### src/rtl/vec_cache_bank_req_arb_if.sv
`default_nettype none
// ============================================================================
// Module   : vec_cache_bank_req_arb_pkg / vec_cache_bank_req_arb_if
// Brief    : Request payload type and the bundled port interface of the
//            per-bank read/write request arbiter.
// Revision : 1.0 - initial release
// ============================================================================
package vec_cache_bank_req_arb_pkg;

    localparam int c_ROB_FIELD_W = 6;

    typedef struct packed {
        logic [31:0]              cmd_addr;
        logic [7:0]               cmd_txnid;
        logic [3:0]               cmd_sideband;
        logic [15:0]              strb;
        logic [3:0]               cmd_opcode;
        logic [5:0]               db_entry_id;
        logic [c_ROB_FIELD_W-1:0] rob_entry_id;
    } input_req_pld_t;

endpackage

interface vec_cache_bank_req_arb_if #(
    parameter int ROB_DEPTH = 16
) ();
    import vec_cache_bank_req_arb_pkg::*;

    localparam int ROB_ID_W = $clog2(ROB_DEPTH);

    logic                rd_req_vld;
    input_req_pld_t      rd_req_pld;
    logic                rd_req_rdy;
    logic                wr_req_vld;
    input_req_pld_t      wr_req_pld;
    logic                wr_req_rdy;
    logic                bank_req_vld;
    input_req_pld_t      bank_req_pld;
    logic                bank_req_rdy;
    logic                rob_rel_vld;
    logic [ROB_ID_W-1:0] rob_rel_id;
    logic [ROB_ID_W:0]   rob_free_cnt;

    // Arbiter side
    modport slave (
        input  rd_req_vld, rd_req_pld,
        output rd_req_rdy,
        input  wr_req_vld, wr_req_pld,
        output wr_req_rdy,
        output bank_req_vld, bank_req_pld,
        input  bank_req_rdy,
        input  rob_rel_vld, rob_rel_id,
        output rob_free_cnt
    );

    // Crossbar / bank pipeline side
    modport master (
        output rd_req_vld, rd_req_pld,
        input  rd_req_rdy,
        output wr_req_vld, wr_req_pld,
        input  wr_req_rdy,
        input  bank_req_vld, bank_req_pld,
        output bank_req_rdy,
        output rob_rel_vld, rob_rel_id,
        input  rob_free_cnt
    );

endinterface
`default_nettype wire

### src/rtl/vec_cache_bank_req_arb.sv
`default_nettype none
// ============================================================================
// Module   : vec_cache_bank_req_arb
// Brief    : Per-bank round-robin arbiter between a read and a write request
//            lane, each buffered in a 2-entry FIFO, stamping granted requests
//            with a free ROB id. Optional macro VEC_CACHE_REQ_ARB_BYPASS_EN
//            lets a request skip an empty FIFO for T+1 latency.
// Revision : 1.0 - initial release
// ============================================================================
module vec_cache_bank_req_arb
    import vec_cache_bank_req_arb_pkg::*;
#(
    parameter int ROB_DEPTH = 16
) (
    input  wire logic              clk,
    input  wire logic              rst_n,
    vec_cache_bank_req_arb_if.slave io
);

    localparam int   ROB_ID_W = $clog2(ROB_DEPTH);
    localparam logic c_SRC_RD = 1'b0;
    localparam logic c_SRC_WR = 1'b1;
`ifdef VEC_CACHE_REQ_ARB_BYPASS_EN
    localparam logic c_BYPASS = 1'b1;
`else
    localparam logic c_BYPASS = 1'b0;
`endif

    // Source index 0 = read lane, 1 = write lane
    logic [1:0]     w_in_vld;
    input_req_pld_t w_in_pld   [2];
    input_req_pld_t w_head_pld [2];
    logic [1:0]     w_rdy;
    logic [1:0]     w_push;
    logic [1:0]     w_head_vld;
    logic [1:0]     w_byp;
    logic [1:0]     w_cand;

    logic                 r_out_vld;
    input_req_pld_t       r_out_pld;
    logic                 r_last_grant;
    logic [ROB_DEPTH-1:0] r_mask;
    logic [ROB_ID_W:0]    r_free_cnt;

    logic                 w_load_ok;
    logic                 w_grant;
    logic                 w_win;
    input_req_pld_t       w_win_pld;
    input_req_pld_t       w_grant_pld;
    logic [ROB_ID_W-1:0]  w_alloc_id;
    logic [ROB_DEPTH-1:0] w_alloc_mask;
    logic                 w_rel_eff;
    logic [ROB_DEPTH-1:0] w_rel_mask;

    assign w_in_vld[0] = io.rd_req_vld;
    assign w_in_vld[1] = io.wr_req_vld;
    assign w_in_pld[0] = io.rd_req_pld;
    assign w_in_pld[1] = io.wr_req_pld;

    generate
        for (genvar s = 0; s < 2; s++) begin : g_fifo
            input_req_pld_t r_mem [2];
            logic           r_wptr;
            logic           r_rptr;
            logic [1:0]     r_cnt;
            logic           w_is_win;
            logic           w_pop;
            logic           w_fifo_push;

            assign w_rdy[s]      = (r_cnt != 2'd2);
            assign w_push[s]     = w_in_vld[s] & w_rdy[s];
            assign w_head_vld[s] = (r_cnt != 2'd0);
            assign w_head_pld[s] = r_mem[r_rptr];
            // Bypass only when this FIFO is empty and the other lane has nothing queued
            assign w_byp[s]      = c_BYPASS & w_push[s] & ~w_head_vld[s] & ~w_head_vld[1-s];
            assign w_cand[s]     = w_head_vld[s] | w_byp[s];
            assign w_is_win      = w_grant & (w_win == 1'(s));
            assign w_pop         = w_is_win & w_head_vld[s];
            assign w_fifo_push   = w_push[s] & ~(w_is_win & ~w_head_vld[s]);

            always_ff @(posedge clk) begin
                if (w_fifo_push) begin
                    r_mem[r_wptr] <= w_in_pld[s];
                end
            end

            always_ff @(posedge clk or negedge rst_n) begin
                if (!rst_n) begin
                    r_wptr <= 1'b0;
                    r_rptr <= 1'b0;
                    r_cnt  <= 2'd0;
                end else begin
                    if (w_fifo_push) begin
                        r_wptr <= ~r_wptr;
                    end
                    if (w_pop) begin
                        r_rptr <= ~r_rptr;
                    end
                    r_cnt <= r_cnt + 2'(w_fifo_push) - 2'(w_pop);
                end
            end
        end
    endgenerate

    assign w_load_ok = ~r_out_vld | io.bank_req_rdy;
    assign w_grant   = w_load_ok & (|r_mask) & (|w_cand);
    assign w_win     = (&w_cand) ? ~r_last_grant : w_cand[1];

    assign w_win_pld = w_win ? (w_head_vld[1] ? w_head_pld[1] : w_in_pld[1])
                             : (w_head_vld[0] ? w_head_pld[0] : w_in_pld[0]);

    // Lowest-index free id wins; the downward scan leaves the smallest one last
    always_comb begin
        w_alloc_id = '0;
        for (int i = ROB_DEPTH - 1; i >= 0; i--) begin
            if (r_mask[i]) begin
                w_alloc_id = ROB_ID_W'(i);
            end
        end
    end

    always_comb begin
        w_grant_pld              = w_win_pld;
        w_grant_pld.rob_entry_id = c_ROB_FIELD_W'(w_alloc_id);
    end

    assign w_alloc_mask = w_grant ? (ROB_DEPTH'(1) << w_alloc_id) : '0;
    // A release of an id that is still free in the registered mask is dropped
    assign w_rel_eff    = io.rob_rel_vld & ~r_mask[io.rob_rel_id];
    assign w_rel_mask   = w_rel_eff ? (ROB_DEPTH'(1) << io.rob_rel_id) : '0;

    always_ff @(posedge clk or negedge rst_n) begin
        if (!rst_n) begin
            r_mask       <= '1;
            r_free_cnt   <= (ROB_ID_W+1)'(ROB_DEPTH);
            r_last_grant <= c_SRC_WR;
            r_out_vld    <= 1'b0;
            r_out_pld    <= '0;
        end else begin
            r_mask     <= (r_mask & ~w_alloc_mask) | w_rel_mask;
            r_free_cnt <= r_free_cnt - (ROB_ID_W+1)'(w_grant) + (ROB_ID_W+1)'(w_rel_eff);
            if (w_grant) begin
                r_last_grant <= w_win;
                r_out_vld    <= 1'b1;
                r_out_pld    <= w_grant_pld;
            end else if (io.bank_req_rdy) begin
                r_out_vld    <= 1'b0;
            end
        end
    end

    assign io.rd_req_rdy   = w_rdy[0];
    assign io.wr_req_rdy   = w_rdy[1];
    assign io.bank_req_vld = r_out_vld;
    assign io.bank_req_pld = r_out_pld;
    assign io.rob_free_cnt = r_free_cnt;

    logic w_unused;
    assign w_unused = c_SRC_RD;

endmodule
`default_nettype wire

### src/flat_wrapper.sv
// flat-port wrapper written by rule: the top's interface ports become plain ports
module vec_cache_bank_req_arb_flat import vec_cache_bank_req_arb_pkg::*;
#(
    parameter int ROB_DEPTH = 16
)
  (clk, rst_n, io_rd_req_vld, io_rd_req_pld, io_rd_req_rdy, io_wr_req_vld, io_wr_req_pld, io_wr_req_rdy, io_bank_req_vld, io_bank_req_pld, io_bank_req_rdy, io_rob_rel_vld, io_rob_rel_id, io_rob_free_cnt);
  vec_cache_bank_req_arb_if #(.ROB_DEPTH(ROB_DEPTH)) io_i ();
  input  wire logic clk;
  input  wire logic rst_n;
  input wire logic [$bits(io_i.rd_req_vld)-1:0] io_rd_req_vld;
  input wire logic [$bits(io_i.rd_req_pld)-1:0] io_rd_req_pld;
  output wire logic [$bits(io_i.rd_req_rdy)-1:0] io_rd_req_rdy;
  input wire logic [$bits(io_i.wr_req_vld)-1:0] io_wr_req_vld;
  input wire logic [$bits(io_i.wr_req_pld)-1:0] io_wr_req_pld;
  output wire logic [$bits(io_i.wr_req_rdy)-1:0] io_wr_req_rdy;
  output wire logic [$bits(io_i.bank_req_vld)-1:0] io_bank_req_vld;
  output wire logic [$bits(io_i.bank_req_pld)-1:0] io_bank_req_pld;
  input wire logic [$bits(io_i.bank_req_rdy)-1:0] io_bank_req_rdy;
  input wire logic [$bits(io_i.rob_rel_vld)-1:0] io_rob_rel_vld;
  input wire logic [$bits(io_i.rob_rel_id)-1:0] io_rob_rel_id;
  output wire logic [$bits(io_i.rob_free_cnt)-1:0] io_rob_free_cnt;
  assign io_i.rd_req_vld = io_rd_req_vld;
  assign io_i.rd_req_pld = io_rd_req_pld;
  assign io_rd_req_rdy = io_i.rd_req_rdy;
  assign io_i.wr_req_vld = io_wr_req_vld;
  assign io_i.wr_req_pld = io_wr_req_pld;
  assign io_wr_req_rdy = io_i.wr_req_rdy;
  assign io_bank_req_vld = io_i.bank_req_vld;
  assign io_bank_req_pld = io_i.bank_req_pld;
  assign io_i.bank_req_rdy = io_bank_req_rdy;
  assign io_i.rob_rel_vld = io_rob_rel_vld;
  assign io_i.rob_rel_id = io_rob_rel_id;
  assign io_rob_free_cnt = io_i.rob_free_cnt;
  vec_cache_bank_req_arb #(.ROB_DEPTH(ROB_DEPTH)) u_core (.clk(clk), .rst_n(rst_n), .io(io_i));
endmodule
### config.mk
export PLATFORM = asap7
export DESIGN_NAME = vec_cache_bank_req_arb_flat
export DESIGN_NICKNAME = d
export VERILOG_FILES = /design/src/rtl/vec_cache_bank_req_arb_if.sv /design/src/rtl/vec_cache_bank_req_arb.sv /design/src/flat_wrapper.sv
export SDC_FILE = /design/constraint.sdc
export NUM_CORES = 1
export LEC_CHECK = 0
export BUFFER_PORTS_ARGS = -buffer_cell BUFx3_ASAP7_75t_R
export CAP_MARGIN = 20
export CORE_MARGIN = 1
export CORE_UTILIZATION = 35
export CORNER = BC
export DETAILED_ROUTE_END_ITERATION = 8
export PLACE_DENSITY_LB_ADDON = 0.25
export SLEW_MARGIN = 20
export SYNTH_ARGS = -nofsm -noshare
export SYNTH_HDL_FRONTEND = slang
export SYNTH_SLANG_ARGS = --single-unit
### constraint.sdc
# times in ps, capacitances in fF
create_clock -name clk -period 270 [get_ports clk]
set_input_delay 54 -clock clk [delete_from_list [all_inputs] [get_ports clk]]
set_output_delay 54 -clock clk [all_outputs]
set_load 1 [all_outputs]
### Word-level counts from Yosys, hierarchy flattened

Memory sizes are Yosys's and may differ from the RTL's.
Index checks and enable logic that the tools add are counted.

* flip-flop bits (word level): 105
* RAM bits: 304
* input bits: 162
* output and inout port bits: 84
* word-level logic and storage cells: 95
* memories: 2

* $add $sub $neg: 6
* $lt $le $gt $ge: 1
* eq/ne operators: 2
* shift operators: 2
* mux-type cells: 30
* bitwise operators: 29
* reduce and logical (&&, ||, !) cells: 6

Memories
* u_core.g_fifo[0].r_mem: words 2, width 76, rd ports 1, clocked after memory_dff 0, write ports 1, RTL line vec_cache_bank_req_arb.sv:62 `input_req_pld_t r_mem [2];`
* u_core.g_fifo[1].r_mem: words 2, width 76, rd ports 1, clocked after memory_dff 0, write ports 1, RTL line vec_cache_bank_req_arb.sv:62

Operator list (number)
* $mux W76: 3
* $mux W4: 16
* $mux W16: 2
* $shl A1 B4 Y16 const A: 2
* $and A16 B16 Y16: 1
* $not A16 Y16: 1
* $or A16 B16 Y16: 1
* $reduce_or A16 Y1: 1
* $and A1 B1 Y1: 13
* $not A1 Y1: 12
* $mux W1: 8
* $reduce_bool A2 Y1: 3
* $add A5 B1 Y5: 1
* $lt A4 B5 Y1 const B: 1
* $sub A5 B1 Y5: 1
* $add A2 B1 Y2: 2
* $bmux W1 S4: 1
* $ne A2 B2 Y1 const B: 2
* $sub A2 B1 Y2: 2
* $reduce_and A2 Y1: 1
* $reduce_or A2 Y1: 1
* $or A1 B1 Y1: 1

### Depth between registers and ports, before layout

Gate-level depths: netlist of the first run.

* depth after elaboration: 21
* mapped depth: 12

### Worst setup path before layout of the first run

Ideal clock, no wire load.

* kind: reg2reg
* from: reg u_core.r_mask[0]
* to: reg u_core.r_free_cnt[4] (netlist: u_core.io.rob_free_cnt[4])
* library setup time: 14.7 ps
* arrival time: 276.8 ps
* setup slack: -21.5 ps
* stages on the path, launching flop included: 13
* path buffers: 2
* period minus slack after synthesis: 291.5 ps
* cells stage by stage: DFFASRHQNx1 BUFx6f AND4x1 AND4x2 NOR2x1 BUFx3 XNOR2x2 AND2x2 FAx1 AND4x1 INVx1 AND2x2 XNOR2x2

* word-level cells in the longest chain between the ends: 5
* elaborated cells between the ends (all ways): 9

RTL lines
* from (decl): RTL line vec_cache_bank_req_arb.sv:42 `logic [ROB_DEPTH-1:0] r_mask;`
* from (signal assigned): RTL line vec_cache_bank_req_arb.sv:140 `r_mask <= (r_mask & ~w_alloc_mask) | w_rel_mask;`
* $reduce_or A16 Y1 or $bmux W1 S4 (tied branches): RTL line vec_cache_bank_req_arb.sv:106, vec_cache_bank_req_arb.sv:129
* $and A1 B1 Y1 or $mux W1 (tied branches): RTL line vec_cache_bank_req_arb.sv:106, vec_cache_bank_req_arb.sv:129
* $and A1 B1 Y1 or $not A1 Y1 (tied branches): RTL line vec_cache_bank_req_arb.sv:106, vec_cache_bank_req_arb.sv:129
* $sub A5 B1 Y5 or $and A1 B1 Y1 (tied branches): RTL line vec_cache_bank_req_arb.sv:141, vec_cache_bank_req_arb.sv:129
* $add A5 B1 Y5 (*): RTL line vec_cache_bank_req_arb.sv:141 `r_free_cnt <= r_free_cnt - (ROB_ID_W+1)'(w_grant) + (ROB_ID_W+1)'(w_rel_eff);`
* to (signal assigned): RTL line vec_cache_bank_req_arb.sv:135 `r_free_cnt <= (ROB_ID_W+1)'(ROB_DEPTH);`
* to (signal assigned): RTL line vec_cache_bank_req_arb.sv:141
* to (decl): RTL line vec_cache_bank_req_arb.sv:43 `logic [ROB_ID_W:0] r_free_cnt;`

Every way passes the cells marked *; elsewhere a longest branch is shown, timed or not. The select of a mux whose other input is x is not followed.
A chain may end at the register's enable or synchronous reset.

### Worst setup path after layout of the first run

* from: reg u_core.r_mask[7]
* to: reg u_core.r_free_cnt[4] (netlist: u_core.io.rob_free_cnt[4])

Same word-level chain as after synthesis.

==> results of run 1 <==
-- area by class of cell --
class / instances / area, um2 / share of cell area, %
timing repair buffer: 491 / 42.3 / 13.4
clock inverter: 6 / 0.642 / 0.204
tie: 107 / 4.68 / 1.48
clock buffer: 34 / 9.23 / 2.93
inverter: 178 / 7.83 / 2.48
sequential: 385 / 121 / 38.5
multi-input combinational: 1265 / 122 / 38.6
tap: 251 / 7.32 / 2.32
-- path summary, 6_finish.rpt --
| check | from | to | slack [ps] | cells past startpoint |
|---|---|---|---|---|
| setup / recovery | u_core.r_mask[7]$_DFF_PN1_ | u_core.io.rob_free_cnt[4]$_DFF_PN1_ | 4 | 10 |
| hold / removal | io_wr_req_pld[27] | u_core.g_fifo[1].r_mem[1][27]$_DFFE_PP_ | 4 | 3 |
| setup reg to reg | u_core.r_mask[7]$_DFF_PN1_ | u_core.io.rob_free_cnt[4]$_DFF_PN1_ | 4 | 10 |
| hold reg to reg | u_core.io.bank_req_pld[38]$_DFFE_PN0P_ | u_core.io.bank_req_pld[38]$_DFFE_PN0P_ | 39 | 1 |
| max in group asynchronous | rst_n | u_core.r_mask[12]$_DFF_PN1_ | 166 | 3 |
| min in group asynchronous | rst_n | u_core.io.bank_req_pld[39]$_DFFE_PN0P_ | 5 | 2 |
-- stage by stage --
stage / cell area, um2 / instances / setup TNS (ps) / worst slack, ps
5_1_grt: 315 / 2717 / -0.987 / -0.987
4_1_cts: 314 / 2706 / 0 / 2.21
3_5_place_dp: 293 / 2514 / -22.6 / -19.7
2_1_floorplan: 266 / 2088 / -19.1 / -16.5
3_3_place_gp: 293 / 2514 / -19.0 / -17.8
6_report: 315 / 2717 / 0 / 4.09
-- logic make-up after synthesis --
family / share of synthesized area (%)
flip-flops: 46.4
AND/OR/NAND/NOR: 19.5
AO/OA/AOI/OAI: 25.8
adder cells (fa/ha/maj): 0.0780
XOR/XNOR: 0.864
buffers and inverters: 7.33
other: 0.0334
-- sequential cells by signal (all words and copies together) (netlist names) --
register / flops
u_core.g_fifo.r_mem: 280
u_core.io.bank_req_pld: 74
u_core.r_mask: 16
u_core.io.rob_free_cnt: 5
u_core.g_fifo.r_cnt: 4
u_core.g_fifo.r_rptr: 2
u_core.g_fifo.r_wptr: 2
u_core.io.bank_req_vld: 1
u_core.r_last_grant: 1
-- what timing repair did --
| action | 4_1_cts | 5_1_grt |
|---|---|---|
| resized for setup | 0 | 4 |
| setup buffers | 1 | 5 |
| hold buffers | 151 | 6 |
| endpoints found under the setup margin | 1 | 2 |
| endpoints found under the hold margin | 244 | 8 |
| pin swaps | 0 | 7 |
-- layer usage --
layer	routed length, um	share of wire [%]	GRT usage (%)	vias up
M5	259	3.9	2.21	0
M2	2930	44	23.7	10840
M7	0	0	0	-
M6	0	0	0	0
M1	-	-	-	7469
M4	540	8.1	2.03	194
M3	2900	44	16.3	997
-- power by group --
part | switching [mW] | total (mW) | leakage [nW] | internal (mW)
Combinational | 3.49 | 7.12 | 113 | 3.63
Clock | 0.807 | 1.79 | 9.67 | 0.981
Sequential | 0.723 | 4.83 | 56.0 | 4.11
-- critical path: stages, from the launching register on --
cell	delay (ps)
DFFASRHQNx1	47
AND4x1	28
AND4x2	29
NOR2x1	13
XNOR2x2	24
AND2x4	16
FAx1	21
AND4x1	28
INVx1	6
AND2x2	14
XNOR2x2	20
-- placed cells by master (no fill, tap or decap), types with 8 or more instances in the layout --
cell type and n:
AND2x2 77, AND3x1 82, AND5x1 12, AO21x1 422, AO221x1 14, AOI21x1 59, BUFx16f 20, BUFx2 161
BUFx3 306, BUFx6f 28, DFFASRHQNx1 105, DFFHQNx1 280, INVx1 175, NAND2x1 149, NOR2x1 210, OA211x2 133
OA21x2 9, OAI21x1 22, OAI22x1 8, OR2x2 15, TIEHIx1 105, XNOR2x2 12
==> summary.md, run 1 <==
| Metric | Value |
|---|---|
| CTS tree | `done` |
| H-tree depth | `1` |
| Async SR Flop Fraction | `27.3%` |
| Commonest cells post-synth | `AO21x1, DFFHQNx1, NOR2x1` |
| Top cell type's share of synthesized area | `a little under a third` |
| Util after Layout | `approximately 43%` |
| Worst slew pin tran | `between 150 and 200 ps` |
| Share of layout cells above drive strength 1 | `32.4%` |
| Clock Sinks | `385` |
| Slew Limit Headroom | `between 40% and 50%` |
| WHS | `3.87 ps` |
| Maximum VDD drop | `11,300 uV` |
| Starting Density | `35.5%` |
| Antenna diodes | `0` |
| # IOs | `246` |
| Vias in the first global route | `17,533` |
| Main synth FF type | `DFFHQNx1` |
| Power Density | `43,600 nW/um2` |
| Clk_skew | `9.26 ps` |
| Row cnt | `100` |
| DRT antenna net count | `0` |
| Drt wl/cell | `2.44 um` |
| Starting DRT DRC Count | `approximately 450` |
| Die width | `29.3 um` |
| GP Congestion | `0.567` |
| Final #Nets | `2,613` |
| Final WL | `6640 um` |
| Final hold vios | `0` |
| Final worst path period share | `98.5%` |
| Clk buf depth | `3` |
| WP data arrival | `318 ps` |
| Clk Latency, worst-skew pair | `roughly 73 ps` |
| Top cells by area, synth | `DFFHQNx1, DFFASRHQNx1, AO21x1` |
| Fmax | `between 3000 and 4000 MHz` |
| Residual DRC | `0` |
| Outcome | `finished, final reports clean` |
| GRT Overall Usage | `9.00%` |
| Post-synthesis cell count | `1,983` |
| CORE AREA | `736 um2` |
| Pin count of the biggest net entering global routing | `72` |
| First-pass GRT wire length | `9940 um` |
| Static Leak | `179 nW` |
| Vias | `about 20,000` |
| PortBufs | `231` |
| Fillcell total | `3,675` |
| FF+latch count, synth | `385` |
| Worst EP required | `322 ps` |
| Yosys top cell by area | `DFFHQNx1` |
| Fin. max-slew vios | `0` |
| Critical Path Start Type | `register` |
| Area delta synth->final | `20.5%` |
| Mean post-synth cell area | `0.132 um2` |
| Min Clock Period, post-route | `266 ps` |
| CTS Buf Count | `22` |
| Worst setup path class | `reg -> reg` |
| CP endpoint kind | `register` |
| Grt ovf | `0` |
| Max Fanout on Critical Path | `3` |
| Distinct cell type count after synthesis | `39` |
| Sequential share of the synthesized area | `46.4%` |
| Max Cap Violations | `0` |
| Root Driver | `BUFx8` |
| Netlist Area Pre-Place | `262 um2` |
| CTS clk-pin slew, worst paths | `16 ps` |
| Vias per inst | `7.18` |
| Final HPWL DP | `4740 um` |
| Hold Crit Class | `in -> reg` |
| DIE AREA | `861 um2` |
| Ys Warns | `1` |
| Cell with the most instances after synthesis | `AO21x1` |
| Final count of negative-setup-slack endpoints | `0` |
| Pre-antenna DRT Iters | `4` |
| Die H | `29.3 um` |
| Tot Pwr | `around 14 mW` |
No activity file was read; power rests on OpenSTA's default activity.
==> run 2, diff against run 1 <==
Settings changed: ABC_AREA set to 1, CORE_MARGIN 1 to 1.5, GPL_TIMING_DRIVEN set to 0.
==> run 2 against run 1 <==
Compared with the run above:
- the flow now finishes with violations (setup timing)
- sequential share of layout area decreased by 1.0 points
- cell area grew 2.7%
- worst hold slack gained 0.48 ps
- combinational power is 8.6% higher
- largest cell class unchanged
- fmax shrank 8.7%
- largest power group unchanged
- wire length grew 14%
- critical path depth grew 4
- synthesized area grew 1.9%
- cell count rose by 2.5%
==> summary.md, run 2 <==
| Metric | Value |
|---|---|
| Pre-antenna DRT Iters | `4 (unchanged)` |
| PortBufs | `230 (was 231)` |
| Drt wl/cell | `2.72 um (was 2.44 um)` |
| Yosys top cell by area | `DFFHQNx1 (unchanged)` |
| Clk Latency, worst-skew pair | `73 ps (about the same)` |
| Setup TNS | `-31.5 ps (was 0 ps)` |
| Clock Sinks | `385 (unchanged)` |
| Vias in the first global route | `18,517 (was 17,533)` |
| Critical Path Start Type | `register (unchanged)` |
| WL M3 | `3650 um (was 2900 um)` |
| Sequential share of the synthesized area | `45.5% (was 46.4%)` |
| Slew Limit Headroom | `73.2% (was 45.4%)` |
| Compound-cell area share of the yosys netlist | `27.0% (was 25.8%)` |
| DP Worst Slack | `-65.3 ps (was -19.7 ps)` |
| Final worst path period share | `108% (was 98.5%)` |
| Worst setup path class | `reg -> reg (unchanged)` |
| Worst slew pin tran | `85.8 ps (was 175 ps)` |
| Pin count of the biggest net entering global routing | `40 (was 72)` |
| CTS Buf Count | `22 (unchanged)` |
| Antenna diodes | `0 (unchanged)` |
| Share of layout cells above drive strength 1 | `33.5% (was 32.4%)` |
| FF-to-FF setup slack | `-21 ps (was 4 ps)` |
| Final WL | `7580 um (was 6640 um)` |
| Simple-Gate Fraction of Synth Area | `19.4% (was 19.5%)` |
| Top cell type's share of synthesized area | `30.6% (was 31.2%)` |
| Reg2reg end | `u_core.io.rob_free_cnt[4]$_DFF_PN1_ (unchanged)` |
| Vias per inst | `7.25 (was 7.18)` |
| Area delta synth->final | `21.4% (was 20.5%)` |
| Async SR Flop Fraction | `27.3% (unchanged)` |
| Distinct cell type count after synthesis | `41 (was 39)` |
| CORE AREA | `751 um2 (was 736 um2)` |
| H-tree depth | `1 (unchanged)` |
| Die width | `30.6 um (was 29.3 um)` |
| Hold path endpoint | `u_core.g_fifo[1].r_mem[1][51]$_DFFE_PP_ (was u_core.g_fifo[1].r_mem[1][27]$_DFFE_PP_)` |
| Failing checks | `setup timing` |
| RSZ-0062 raised after global routing | `yes` |
| Grt ovf | `0 (unchanged)` |
| Clk buf depth | `3 (unchanged)` |
| Worst hold start | `io_wr_req_pld[51] (was io_wr_req_pld[27])` |
| CTS clk-pin slew, worst paths | `21 ps (was 16 ps)` |
| Maximum VDD drop | `11,900 uV (was 11,300 uV)` |
| Final count of negative-setup-slack endpoints | `5 (was 0)` |
| Mean post-synth cell area | `0.135 um2 (was 0.132 um2)` |
| DRT M2 WL | `2960 um (was 2930 um)` |
| Outcome | `finished, violations left (was finished, final reports clean)` |
| Static Leak | `178 nW (was 179 nW)` |
| GRT Overall Usage | `9.37% (was 9.00%)` |
| Residual DRC | `0 (unchanged)` |
| Hold Crit Class | `in -> reg (unchanged)` |
| Fin. max-slew vios | `0 (unchanged)` |
| Clk_skew | `9.51 ps (was 9.26 ps)` |
| CP endpoint kind | `register (unchanged)` |
| M4 routed WL | `694 um (was 540 um)` |
| Largest family of logic cells by synthesized area | `compound AO/OA/AOI/OAI gates (unchanged)` |
| Worst r2r src | `u_core.r_mask[4]$_DFF_PN1_ (was u_core.r_mask[7]$_DFF_PN1_)` |
| Post-synthesis cell count | `1,976 (was 1,983)` |
| First-pass GRT wire length | `11,000 um (was 9940 um)` |
| WP data arrival | `348 ps (was 318 ps)` |
| Most frequent cells in the layout | `AO21x1, NOR2x1, DFFHQNx1 (was AO21x1, BUFx3, DFFHQNx1)` |
| Starting DRT DRC Count | `448 (was 453)` |
| Vias | `20,188 (was 19,500)` |
| Die H | `30.6 um (was 29.3 um)` |
| Final #Nets | `2,679 (was 2,613)` |
| DIE AREA | `937 um2 (was 861 um2)` |
| Fmax | `3430 MHz (was 3760 MHz)` |
| Min Clock Period, post-route | `291 ps (was 266 ps)` |
| Root Driver | `BUFx8 (unchanged)` |
| FF+latch count, synth | `385 (unchanged)` |
| Hold Path Depth | `3 (unchanged)` |
| Top reg by flops | `u_core.g_fifo.r_mem (unchanged)` |
| Power Density | `43,900 nW/um2 (was 43,600 nW/um2)` |
| Worst EP required | `326 ps (was 322 ps)` |
| Cell with the most instances after synthesis | `AO21x1 (unchanged)` |
| Reg2reg path depth | `14 (was 10)` |
| DRT antenna net count | `0 (unchanged)` |
| Main synth FF type | `DFFHQNx1 (unchanged)` |
| Post-synthesis xor/xnor area fraction | `0.968% (was 0.864%)` |
| Commonest cells post-synth | `AO21x1, NOR2x1, DFFHQNx1 (was AO21x1, DFFHQNx1, NOR2x1)` |
| Post-route worst setup slack | `-21.3 ps (was 4.09 ps)` |
| Max Fanout on Critical Path | `4 (was 3)` |
| Max Cap Violations | `0 (unchanged)` |
| Starting Density | `35.5% (about the same)` |
| Final hold vios | `0 (unchanged)` |
| Ys Warns | `1 (unchanged)` |
| Top cells by area, synth | `DFFHQNx1, DFFASRHQNx1, AO21x1 (unchanged)` |
| Max FFs per register | `280 (unchanged)` |
| Adder-Cell Fraction of Synth Area | `0.0765% (was 0.0780%)` |
| Row cnt | `101 (was 100)` |
| GP Congestion | `0.572 (was 0.567)` |
| Netlist Area Pre-Place | `267 um2 (was 262 um2)` |
| Commonest non-fill, non-tap cell in the layout | `AO21x1 (unchanged)` |
| # IOs | `246 (unchanged)` |
| Final HPWL DP | `5640 um (was 4740 um)` |
| CTS tree | `done (unchanged)` |
## run 2: cell types whose count changed after synthesis, moves of 21 or more
cell,previous run,this run
NOR2x1,210,331
OAI21x1,22,59
OA211x2,133,70
AOI21x1,59,32
AND3x1,85,34
INVx1,177,156
OA221x2,0,23
NAND2x1,151,62
OAI22x1,8,35
## run 2: what timing repair did
item                                    CTS  global route
pin swaps                                 8            12
hold endpoints to repair                315             0
endpoints found under the setup margin   49            59
resized for setup                         7            34
setup buffers                            25             7
hold buffers                            144             0
cloned                                    0             3
## run 2: metrics by stage
step / instances / hold slack [ps] / cell area [um2] / utilization [%] / power [mW]
6_report: 2785 / 4.35 / 324 / 43.1 / 14.2
5_1_grt: 2785 / 0.947 / 324 / 43.1 / 14.7
4_1_cts: 2776 / 0.395 / 321 / 42.8 / 14.1
3_5_place_dp: 2567 / 43.2 / 300 / 39.9 / 12.4
3_3_place_gp: 2564 / 43.1 / 299 / 39.8 / 12.3
2_1_floorplan: 2081 / 28.2 / 271 / - / 11.0
## run 2: how the worst max path moves through the flow
stage	startpoint	endpoint	slack (ps)	cells after the start
final	u_core.r_mask[4]$_DFF_PN1_	u_core.io.rob_free_cnt[4]$_DFF_PN1_	-21	14
after global routing	u_core.r_mask[4]$_DFF_PN1_	u_core.io.rob_free_cnt[4]$_DFF_PN1_	-29	14
after CTS	u_core.r_mask[9]$_DFF_PN1_	u_core.io.rob_free_cnt[4]$_DFF_PN1_	-28	13
after detailed placement	u_core.r_mask[13]$_DFF_PN1_	u_core.io.rob_free_cnt[4]$_DFF_PN1_	-65	13
after global placement	u_core.r_mask[13]$_DFF_PN1_	u_core.io.rob_free_cnt[4]$_DFF_PN1_	-62	13
after floorplan	u_core.r_mask[5]$_DFF_PN1_	u_core.io.rob_free_cnt[4]$_DFF_PN1_	-23	14
## run 2: worst max-delay path: stages, from the launching register on
cell,delay [ps]
DFFASRHQNx1,49
AND2x4,21
INVx3,6
NOR2x2,8
NAND2x1,13
OAI22x1,16
AOI21x1,26
INVx3,11
NAND2x2,12
AND2x4,16
NOR2x2,7
FAx1,27
NOR2x1,12
AO32x1,22
XOR2x2,24
## run 2: cells by family after synthesis
kind of cell	after synthesis
buffers and inverters	313
other	2
and+or+nand+nor	573
adders and majority gates	1
AOI/OAI and AO/OA	686
DFF	385
xor gates and xnor gates	16
## run 2: area by class of cell
type                       instances  area [um2]
buffer                           148        12.3
clock buffer                      31        7.92
clock inverter                     9       0.744
fill                            3711         427
inverter                         164        7.41
multi-input combinational       1276         127
sequential                       385         121
tap                              253        7.38
tie                              107        4.68
timing repair buffer             412        35.1
## run 2: where the power goes
| group | switching (mW) | leakage [nW] | internal, mW |
|---|---|---|---|
| logic | 3.89 | 114 | 3.84 |
| clock network | 0.796 | 8.31 | 0.834 |
| registers | 0.756 | 55.8 | 4.11 |
| total | 5.44 | 178 | 8.78 |
## run 2: routing by layer
layer | part of all wire, % | vias up | GRT usage, %
M7 | 0 | - | 0
M6 | 0 | 0 | 0
M5 | 3.6 | 0 | 2.08
M4 | 9.2 | 210 | 2.42
M3 | 48 | 1175 | 19.3
M2 | 39 | 11263 | 21.9
M1 | - | 7540 | -
==> run 3, diff against run 2 <==
Settings changed: REMOVE_ABC_BUFFERS set to 1.
==> run 3 against run 2 <==
Compared with the run above:
- the flow still finishes with violations (setup timing)
- sequential cell count is the same
- wire length down 7.8%
- die area did not move
- power is 4.5% higher
- clock skew shrank 2.1 ps
- sequential power about the same
- sequential share of layout area shrank 1.3 points
- count of clock-buffer cells in the layout is 4 higher
- fmax fell by 5.7%
- core utilization increased by 1.5 points
- critical path type unchanged
- largest cell class unchanged
==> summary.md, run 3 (same netlist as run 2, synthesis figures left out) <==
| Metric | Value |
|---|---|
| Sw frac | `36.6% (was 38.3%)` |
| Tot Pwr | `14.9 mW (was 14.2 mW)` |
| Clock power frac | `11.5% (about the same)` |
| Fin. max-slew vios | `0 (unchanged)` |
| Worst r2r src | `u_core.r_mask[15]$_DFF_PN1_ (was u_core.r_mask[4]$_DFF_PN1_)` |
| DIE AREA | `937 um2 (unchanged)` |
| Antenna diodes | `0 (unchanged)` |
| Final hold vios | `0 (unchanged)` |
| Clk Latency, worst-skew pair | `73 ps (about the same)` |
| GP Congestion | `0.531 (was 0.572)` |
| Power Density | `44,300 nW/um2 (was 43,900 nW/um2)` |
| Hold Path Depth | `3 (unchanged)` |
| Die width | `30.6 um (unchanged)` |
| Worst hold start | `io_wr_req_pld[42] (was io_wr_req_pld[51])` |
| WP data arrival | `368 ps (was 348 ps)` |
| Root Driver | `BUFx8 (unchanged)` |
| Failing checks | `setup timing (unchanged)` |
| RSZ-0062 raised after global routing | `yes (unchanged)` |
| DP Worst Slack | `-193 ps (was -65.3 ps)` |
| Area after DPL | `299 um2 (was 300 um2)` |
| Post-route worst setup slack | `-38.9 ps (was -21.3 ps)` |
| CTS Buf Count | `22 (unchanged)` |
| Crit-path slowest cell | `DFFASRHQNx1 (unchanged)` |
| CTS clk-pin slew, worst paths | `13 ps (was 21 ps)` |
| PortBufs | `231 (was 230)` |
| Max Cap Violations | `0 (unchanged)` |
| CORE AREA | `751 um2 (unchanged)` |
| Starting Density | `35.5% (unchanged)` |
| Drt wl/cell | `2.50 um (was 2.72 um)` |
| Max Fanout on Critical Path | `3 (was 4)` |
| Footprint of the multi-input gates | `128 um2 (was 127 um2)` |
| CP peak stage delay | `44 ps (was 49 ps)` |
| First-pass GRT wire length | `10,300 um (was 11,000 um)` |
| Area delta synth->final | `25.7% (was 21.4%)` |
| Max FFs per register | `280 (unchanged)` |
| Fin area | `335 um2 (was 324 um2)` |
| FF-to-FF setup slack | `-39 ps (was -21 ps)` |
| Flop pwr share | `32.8% (was 34.2%)` |
| Reg2reg end | `u_core.io.rob_free_cnt[4]$_DFF_PN1_ (unchanged)` |
| Slew Limit Headroom | `52.8% (was 73.2%)` |
| Seq. cell area | `121 um2 (unchanged)` |
| Reg2reg path depth | `15 (was 14)` |
| Final HPWL DP | `4390 um (was 5640 um)` |
| Worst slew pin tran | `151 ps (was 85.8 ps)` |
| Worst EP required | `329 ps (was 326 ps)` |
| # IOs | `246 (unchanged)` |
| Share of layout cells above drive strength 1 | `34.1% (was 33.5%)` |
| Comb power frac | `55.7% (was 54.3%)` |
| Critical Path Start Type | `register (unchanged)` |
| Die H | `30.6 um (unchanged)` |
| Non-filler instance count after layout | `2,789 (was 2,785)` |
| Hold path endpoint | `u_core.g_fifo[1].r_mem[0][42]$_DFFE_PP_ (was u_core.g_fifo[1].r_mem[1][51]$_DFFE_PP_)` |
| Vias per inst | `7.06 (was 7.25)` |
| Min Clock Period, post-route | `309 ps (was 291 ps)` |
| Grt ovf | `0 (unchanged)` |
| Pre-antenna DRT Iters | `4 (unchanged)` |
| DRT antenna net count | `0 (unchanged)` |
| Top reg by flops | `u_core.g_fifo.r_mem (unchanged)` |
| Vias | `19,687 (was 20,188)` |
| Clk_skew | `7.46 ps (was 9.51 ps)` |
| Row cnt | `101 (unchanged)` |
| Final WL | `6980 um (was 7580 um)` |
| Final count of negative-setup-slack endpoints | `32 (was 5)` |
| Pin count of the biggest net entering global routing | `57 (was 40)` |
| Commonest non-fill, non-tap cell in the layout | `AO21x1 (unchanged)` |
| H-tree depth | `1 (unchanged)` |
| Fmax | `3240 MHz (was 3430 MHz)` |
| Psw | `5.44 mW (about the same)` |
| Static Leak | `192 nW (was 178 nW)` |
| CP endpoint kind | `register (unchanged)` |
| CP Cell Sequence | `AND2x2, INVx2, NOR2x1, NAND2x2, OAI22x1, AOI21x1, BUFx12, CKINVDCx16, NAND2x2, AND2x4, NOR2x2, FAx1, NOR2x1, AO32x1, XOR2x2 (was AND2x4, INVx3, NOR2x2, NAND2x1, OAI22x1, AOI21x1, INVx3, NAND2x2, AND2x4, NOR2x2, FAx1, NOR2x1, AO32x1, XOR2x2)` |
| Fillcell total | `3,653 (was 3,711)` |
| Outcome | `finished, violations left (unchanged)` |
| Clk buf depth | `3 (unchanged)` |
| Worst setup path class | `reg -> reg (unchanged)` |
| Dpl cells | `2,458 (was 2,567)` |
| Starting DRT DRC Count | `392 (was 448)` |
| Most frequent cells in the layout | `AO21x1, BUFx3, NOR2x1 (was AO21x1, NOR2x1, DFFHQNx1)` |
| CTS tree | `done (unchanged)` |
| Maximum VDD drop | `11,500 uV (was 11,900 uV)` |
| Residual DRC | `0 (unchanged)` |
| Clock Sinks | `385 (unchanged)` |
| Hold Crit Class | `in -> reg (unchanged)` |
| Internal | `9.43 mW (was 8.78 mW)` |
| Final #Nets | `2,683 (was 2,679)` |
| Vias in the first global route | `18,452 (was 18,517)` |
| GRT Overall Usage | `8.54% (was 9.37%)` |
| Final worst path period share | `114% (was 108%)` |
| Setup TNS | `-261 ps (was -31.5 ps)` |
[run 3: cell types whose count changed in the layout (fill, tap and decap cells not counted), sizes merged]
cell     previous run  this run
BUF               591       590
AND3               34        36
CKINVDC             0         1
AND2               86        88
[run 3: worst max-delay path: cells and delay by family, from the launching register on]
family                   cells  cell delay [ps]
AO/OA/AOI/OAI                3               56
XOR/XNOR                     1               24
adder cells (fa/ha/maj)      1               29
buffers and inverters        3               39
flip-flops                   1               44
AND/OR/NAND/NOR              7               93
[run 3: timing repair]
action,CTS,global route
pin swaps,19,24
setup buffers,50,60
resized for setup,76,15
cloned,10,7
setup endpoints to repair,115,120
endpoints found under the hold margin,292,1
hold buffers,170,1
[run 3: layout make-up]
type | instances | share of cell area [%]
Clock inverter | 5 | 0.113
Clock buffer | 35 | 2.65
Timing Repair inverter | 5 | 0.174
Tie cell | 107 | 1.40
Tap cell | 253 | 2.20
Multi-Input combinational cell | 1280 | 38.2
Timing Repair Buffer | 555 | 16.6
Inverter | 164 | 2.43
Sequential cell | 385 | 36.2
[run 3: worst max path at each step]
stage / startpoint / slack (ps) / depth (start not counted) / endpoint
2_1_floorplan: u_core.g_fifo[0].r_cnt[0]$_DFF_PN0_ / -608 / 7 / u_core.g_fifo[1].r_cnt[1]$_DFF_PN0_
3_3_place_gp: u_core.g_fifo[0].r_cnt[0]$_DFF_PN0_ / -934 / 7 / u_core.g_fifo[1].r_cnt[1]$_DFF_PN0_
3_5_place_dp: u_core.g_fifo[0].r_cnt[0]$_DFF_PN0_ / -193 / 11 / u_core.io.rob_free_cnt[4]$_DFF_PN1_
4_1_cts: u_core.r_mask[15]$_DFF_PN1_ / -33 / 15 / u_core.io.rob_free_cnt[4]$_DFF_PN1_
5_1_grt: u_core.r_mask[15]$_DFF_PN1_ / -51 / 15 / u_core.io.rob_free_cnt[4]$_DFF_PN1_
6_report: u_core.r_mask[15]$_DFF_PN1_ / -39 / 15 / u_core.io.rob_free_cnt[4]$_DFF_PN1_
[run 3: power groups by stage]
stage	Sequential (mW)	Combinational (mW)	Clock (mW)
floorplan	4.98	5.96	0
global placement	5.04	6.17	0
detailed placement	4.98	7.45	0
CTS	4.87	8.01	1.74
global route	4.93	8.64	1.80
finish	4.87	8.28	1.71
[run 3: metrics by stage]
| stage | util, % | hold WS [ps] |
|---|---|---|
| floorplan | - | 28.2 |
| global placement | 38.3 | 42.9 |
| detailed placement | 39.9 | 43.3 |
| CTS | 44.0 | 0.235 |
| global route | 44.7 | 0.782 |
| finish | 44.7 | 6.00 |
[run 3: metal layers]
layer  routed length [um]  GRT usage [%]  up-vias  part of all wire, %
M7                      0              0        -                    0
M3                   3410           17.9      960                   49
M4                    526           1.41      164                  7.5
M1                      -              -     7553                    -
M5                    204           1.66        0                  2.9
M2                   2840           20.4    11010                   41
M6                      0              0        0                    0
